`src/rtl/spi_xfer_seq.sv`:
```
// -----------------------------------------------------------------------------
// spi_xfer_seq
//   Transfer sequencer for the SPI core datapath. Divides the system clock
//   down to SCK (honouring CPOL/CPHA), counts SCK edges per word and words per
//   transfer, and issues load/shift/sample strobes to the shift register. It
//   also owns chip-select framing, busy/last status and the word-level TX/RX
//   handshakes with the register/FIFO front-end.
//
// Parameters
//   DIV_WIDTH  width of the clock divider (SCK half-period = div_i+1 clocks)
//   TRL_WIDTH  width of the transfer-length field (words per transfer - 1)
//
// Ports
//   clk_i, rst_n_i      system clock, asynchronous active-low reset
//   en_i                core enable; low aborts any transfer
//   start_i             start pulse, accepted only when idle and enabled
//   div_i, cpol_i,
//   cpha_i, mode_i,
//   trl_i               transfer configuration, latched when start is accepted
//   tx_valid_i/tx_ready_o  TX word handshake (acceptance = load_o)
//   rx_valid_o/rx_ready_i  RX word handshake
//   load_o, shift_o,
//   sample_o            one-cycle strobes to the shift register
//   sck_o, cs_o         serial clock and chip-select (active high here)
//   busy_o, last_o      transfer in progress / current word is the final one
// -----------------------------------------------------------------------------
module spi_xfer_seq #(
    parameter int DIV_WIDTH = 16,
    parameter int TRL_WIDTH = 16
) (
    input  logic                 clk_i,
    input  logic                 rst_n_i,
    input  logic                 en_i,
    input  logic                 start_i,
    input  logic [DIV_WIDTH-1:0] div_i,
    input  logic                 cpol_i,
    input  logic                 cpha_i,
    input  logic [1:0]           mode_i,
    input  logic [TRL_WIDTH-1:0] trl_i,
    input  logic                 tx_valid_i,
    output logic                 tx_ready_o,
    output logic                 rx_valid_o,
    input  logic                 rx_ready_i,
    output logic                 load_o,
    output logic                 shift_o,
    output logic                 sample_o,
    output logic                 sck_o,
    output logic                 cs_o,
    output logic                 busy_o,
    output logic                 last_o
);

    typedef enum logic [2:0] {
        S_IDLE,
        S_LOAD,
        S_SETUP,
        S_XFER,
        S_HOLD
    } state_t;

    state_t               state;
    state_t               state_nx;

    logic [DIV_WIDTH-1:0] cnt;
    logic [5:0]           ecnt;
    logic [TRL_WIDTH-1:0] wcnt;
    logic                 sck_q;
    logic                 cs_q;
    logic                 rx_valid_q;

    // Latched configuration (pure data, no reset needed)
    logic [DIV_WIDTH-1:0] div_q;
    logic                 cpol_q;
    logic                 cpha_q;
    logic [1:0]           mode_q;

    logic                 timing_st;
    logic                 tick;
    logic [5:0]           last_edge;
    logic                 is_last_edge;
    logic                 edge_stb;
    logic                 leading;
    logic                 accept;
    logic                 tx_ready;
    logic                 load;
    logic                 busy;

    assign timing_st    = (state == S_SETUP) || (state == S_XFER) || (state == S_HOLD);
    assign tick         = timing_st && (cnt == div_q);
    assign is_last_edge = (ecnt == last_edge);
    assign edge_stb     = en_i && (state == S_XFER) && tick;
    // Even edge index = leading SCK edge of a bit period
    assign leading      = ~ecnt[0];
    assign accept       = (state == S_IDLE) && start_i && en_i;
    // A word may only be loaded once the previous RX word has been (or is
    // being) consumed, otherwise the shifter would overwrite it.
    assign tx_ready     = en_i && (state == S_LOAD) && (!rx_valid_q || rx_ready_i);
    assign load         = tx_ready && tx_valid_i;
    assign busy         = (state != S_IDLE);

    // Edges per word minus one: 2*bits-1 with bits = 32/16/8
    always_comb begin
        last_edge = 6'd63;
        case (mode_q)
            2'b01:   last_edge = 6'd31;
            2'b10:   last_edge = 6'd15;
            default: last_edge = 6'd63;
        endcase
    end

    always_comb begin
        state_nx = state;
        case (state)
            S_IDLE:  if (start_i) state_nx = S_LOAD;
            S_LOAD:  if (load) state_nx = S_SETUP;
            S_SETUP: if (tick) state_nx = S_XFER;
            S_XFER:  if (tick && is_last_edge) state_nx = S_HOLD;
            S_HOLD:  if (tick) state_nx = (wcnt == '0) ? S_IDLE : S_LOAD;
            default: state_nx = S_IDLE;
        endcase
        if (!en_i) state_nx = S_IDLE;
    end

    always_comb begin
        sample_o = 1'b0;
        shift_o  = 1'b0;
        if (edge_stb) begin
            if (!cpha_q) begin
                sample_o = leading;
                shift_o  = !leading && !is_last_edge;
            end else begin
                shift_o  = leading && (ecnt != 6'd0);
                sample_o = !leading;
            end
        end
    end

    always_ff @(posedge clk_i or negedge rst_n_i) begin
        if (!rst_n_i) begin
            state      <= S_IDLE;
            cnt        <= '0;
            ecnt       <= '0;
            wcnt       <= '0;
            sck_q      <= 1'b0;
            cs_q       <= 1'b0;
            rx_valid_q <= 1'b0;
        end else begin
            state <= state_nx;

            // Divider restarts on every state change so each phase is whole
            if ((state_nx != state) || !timing_st || tick) begin
                cnt <= '0;
            end else begin
                cnt <= cnt + 1'b1;
            end

            if (state_nx != S_XFER) begin
                ecnt <= '0;
            end else if (edge_stb) begin
                ecnt <= ecnt + 1'b1;
            end

            if (!en_i) begin
                wcnt <= '0;
            end else if (accept) begin
                wcnt <= trl_i;
            end else if ((state == S_HOLD) && tick && (wcnt != '0)) begin
                wcnt <= wcnt - 1'b1;
            end

            // sck_q is preloaded to the idle level before XFER is entered
            if (state != S_XFER) begin
                sck_q <= cpol_q;
            end else if (edge_stb) begin
                sck_q <= ~sck_q;
            end

            // CS rises on the first SETUP and stays up between words
            if (state_nx == S_IDLE) begin
                cs_q <= 1'b0;
            end else if (state_nx == S_SETUP) begin
                cs_q <= 1'b1;
            end

            if (!en_i) begin
                rx_valid_q <= 1'b0;
            end else if (edge_stb && is_last_edge) begin
                rx_valid_q <= 1'b1;
            end else if (rx_valid_q && rx_ready_i) begin
                rx_valid_q <= 1'b0;
            end
        end
    end

    always_ff @(posedge clk_i) begin
        if (accept) begin
            div_q  <= div_i;
            cpol_q <= cpol_i;
            cpha_q <= cpha_i;
            mode_q <= mode_i;
        end
    end

    // Idle level follows the live cpol_i only while idle; during a transfer
    // (including LOAD stalls) the latched polarity is used.
    assign sck_o      = !rst_n_i ? 1'b0 :
                        (state == S_XFER) ? sck_q :
                        busy ? cpol_q : cpol_i;
    assign cs_o       = cs_q;
    assign busy_o     = busy;
    assign last_o     = busy && (wcnt == '0);
    assign rx_valid_o = rx_valid_q;
    assign tx_ready_o = tx_ready;
    assign load_o     = load;

endmodule

```
`config.mk`:
```
export PLATFORM = asap7
export DESIGN_NAME = spi_xfer_seq
export DESIGN_NICKNAME = d
export VERILOG_FILES = /design/src/rtl/spi_xfer_seq.sv
export SDC_FILE = /design/constraint.sdc
export NUM_CORES = 1
export LEC_CHECK = 0
export BUFFER_PORTS_ARGS = -buffer_cell BUFx2_ASAP7_75t_R
export CORE_MARGIN = 1
export CORE_UTILIZATION = 52
export CORNER = BC
export CTS_CLUSTER_DIAMETER = 5
export CTS_CLUSTER_SIZE = 12
export DETAILED_ROUTE_END_ITERATION = 16
export PLACE_DENSITY = 0.74
export SLEW_MARGIN = 20
export SYNTH_ARGS = -nofsm -noshare
export SYNTH_HDL_FRONTEND = slang
export SYNTH_SLANG_ARGS = --single-unit
```
`constraint.sdc`:
```
# times in ps, capacitances in fF
create_clock -name clk_i -period 570 [get_ports clk_i]
set_input_delay 28.5 -clock clk_i [delete_from_list [all_inputs] [get_ports clk_i]]
set_output_delay 28.5 -clock clk_i [all_outputs]
set_load 5 [all_outputs]
```
==> results.cfg <==
[sta]
rsz0062_at_grt = no
slew_headroom = 0.510
max_freq_mhz = 3310
worst_pin_slew_ps = 157
final-max-slew-violation-count = 0
setup_viol = 0
tns_ps = 0
timing.final.crit_share = 0.529
period_minus_slack_ps = 302
finalHoldViolCount = 0
skew_ps = 4.86

[detailed_routing]
wl_per_cell_um = 1.73
totalWireLength_um = 935
dr.pass1.iters = 4
routed_via_density = 6.69
wl_m3_um = 455
drc = 0
wl_m4_um = 95
drt_iter0_markers = 73
via_count = 3611
ant_nets = 0
m2Wirelength_um = 350

[run]
max_cap_viol_count = 0

[cts]
clk_path_buf_depth = 2
clk_pin_slew_ps = 24
cts_resized = 0
clock-root-buffer = BUFx2
cts_tree = built
clkLatencyLatePin_ps = 47
cts_buffers = 9
cts.sinks = 64
h-tree-depth = 3

[pwr]
ir_drop_uv = 1480
p_leak_nw = 32.2
p_total_mw = 0.367
power_density_mw_per_mm2 = 5980

[worst_setup_path]
cp-end-kind = flop
reg2reg_depth = 7
cp.depth = 7
cp_data_arrival_time_ps = 336
setup.worst_path.class = reg2reg
slowest_stage = NOR3x1
max_stage_delay_ps = 59
crit_required_ps = 605
critPathMaxFanout = 22
crit_buf_inv = 0
worstPathCellList = AND3x1 > AND4x1 > AO21x1 > NOR3x1 > AND2x2 > XNOR2x2 > OA211x2
critical_path.top_delay_family = simple AND/OR/NAND/NOR gates
start_kind = flop

[synthesis]
ys_seq_area_frac = 0.438
synthCells = 347
synth_top_area_cell = DFFASRHQNx1
postSynthAreaPerCell_um2 = 0.148
netlist_area_um2 = 51.4
ys_ff_latch = 64
synth_top_cell_area_share = 0.324
synth_area_leaders = DFFASRHQNx1, DFFHQNx1, XOR2x2
yosysWarnings = 1
synth_cell_type_count = 33

[die]
dieArea_um2 = 143
start_util = 0.535
die_h_um = 11.9
rows = 36
die_w_um = 11.9
core_region_area_um2 = 96.1
ios = 51

[final_layout]
final_cell_mix = BUFx2, DFFASRHQNx1, TIEHIx1
final_common_cell = BUFx2
nets = 505
antenna_cells = 0
regArea_um2 = 22.5
drive_above_1_share = 0.370
fill_cells = 513
area_growth_pct = 19.5
multi_input_area_um2 = 27.1

[global_routing]
grt_max_degree = 46
track_usage = 0.0855
globalRouteOverflowTotal = 0
grt_pass1_vias = 3487
grt_pass1_wl_um = 1550

[place]
port_buffers = 50
hpwl_um = 682
gp_congestion = 0.552

[min_path]
hp-class = in2reg
hold_path_depth = 3

[outcome]
status = complete, no violations
-- power breakdown --
group | leakage [nW] | total (mW) | switching, mW | internal, mW
Combinational | 23.5 | 0.0943 | 0.0411 | 0.0532
Sequential | 7.58 | 0.159 | 0.0151 | 0.144
Clock | 1.10 | 0.114 | 0.0599 | 0.0543
-- timing repair --
item,CTS,global route
setup buffers,0,0
hold buffers,25,2
endpoints found under the hold margin,25,2
-- cells in the mapped netlist --
cell / count
DFFASRHQNx1: 44
OR5x1: 5
BUFx3: 1
AO22x1: 6
TIEHIx1: 1
AOI21x1: 7
AOI211x1: 5
DFFHQNx1: 20
AND5x1: 4
OR4x1: 7
AND2x2: 15
OR3x1: 6
OR4x2: 2
OR3x2: 1
AND4x1: 7
AND3x1: 38
NAND2x1: 23
NOR3x1: 2
OAI21x1: 7
OR3x4: 3
INVx1: 12
AND2x4: 1
OR2x2: 5
OR2x4: 3
BUFx2: 15
OA21x2: 12
XOR2x2: 21
AO21x1: 35
NAND3x1: 2
OA211x2: 5
XNOR2x2: 11
NOR2x1: 19
AO32x1: 2
-- per-layer routing --
metal / up-vias / GRT usage / share of wire
M6: 0 / 0 / 0
M7: - / 0 / 0
M1: 1413 / - / -
M2: 1972 / 0.187 / 0.37
M4: 36 / 0.0331 / 0.10
M3: 190 / 0.170 / 0.49
M5: 0 / 0.0298 / 0.036
-- path summary, 6_finish.rpt --
check | from | to | slack, ps
setup / recovery | wcnt[0]$_DFFE_PN0P_ | wcnt[4]$_DFFE_PN0P_ | 268
hold / removal | trl_i[15] | wcnt[15]$_DFFE_PN0P_ | 5
setup reg to reg | wcnt[0]$_DFFE_PN0P_ | wcnt[4]$_DFFE_PN0P_ | 268
hold reg to reg | cs_o$_DFFE_PN0P_ | cs_o$_DFFE_PN0P_ | 38
max in group asynchronous | rst_n_i | wcnt[4]$_DFFE_PN0P_ | 529
min in group asynchronous | rst_n_i | cnt[0]$_DFF_PN0_ | 9
-- through the flow --
stage                     area [µm²]  worst slack, ps  hold slack (ps)   util  cells
final                           61.4              268             4.63  0.640    540
after global routing            61.4              261             1.79  0.640    540
after CTS                       61.3              271             1.15  0.638    538
after detailed placement        57.9              273             38.3  0.603    497
after global placement          57.9              277             38.3  0.603    497
after floorplan                 53.3              287             11.6      -    390
-- cell families after synthesis --
logic type | Yosys count | synth area share
other | 1 | 0.000851
and+or+nand+nor | 143 | 0.265
buffers and inverters | 28 | 0.0332
xor gates and xnor gates | 32 | 0.0998
DFF | 64 | 0.438
AOI/OAI and AO/OA | 79 | 0.163
-- layout make-up --
cell class	count	share of cell area
Multi-Input combinational cell	254	0.442
Sequential cell	64	0.366
Timing Repair Buffer	78	0.0928
Tap cell	72	0.0342
Tie cell	44	0.0313
Clock buffer	15	0.0235
Inverter	12	0.00854
Clock inverter	1	0.00142
-- registers in the layout, indices dropped and copies added, names as in the netlist --
name and count:
state 3, div_q 16, cpha_q 1, cnt 16
cs_o 1, cpol_q 1, sck_q 1, rx_valid_o 1
wcnt 16, ecnt 6, mode_q 2
-- worst register-to-register path: stages, from the launching register on --
cell,delay [ps]
DFFASRHQNx1,54
AND3x1,34
AND4x1,42
AO21x1,24
NOR3x1,59
AND2x2,39
XNOR2x2,21
OA211x2,18
No activity file was read; power rests on OpenSTA's default activity.
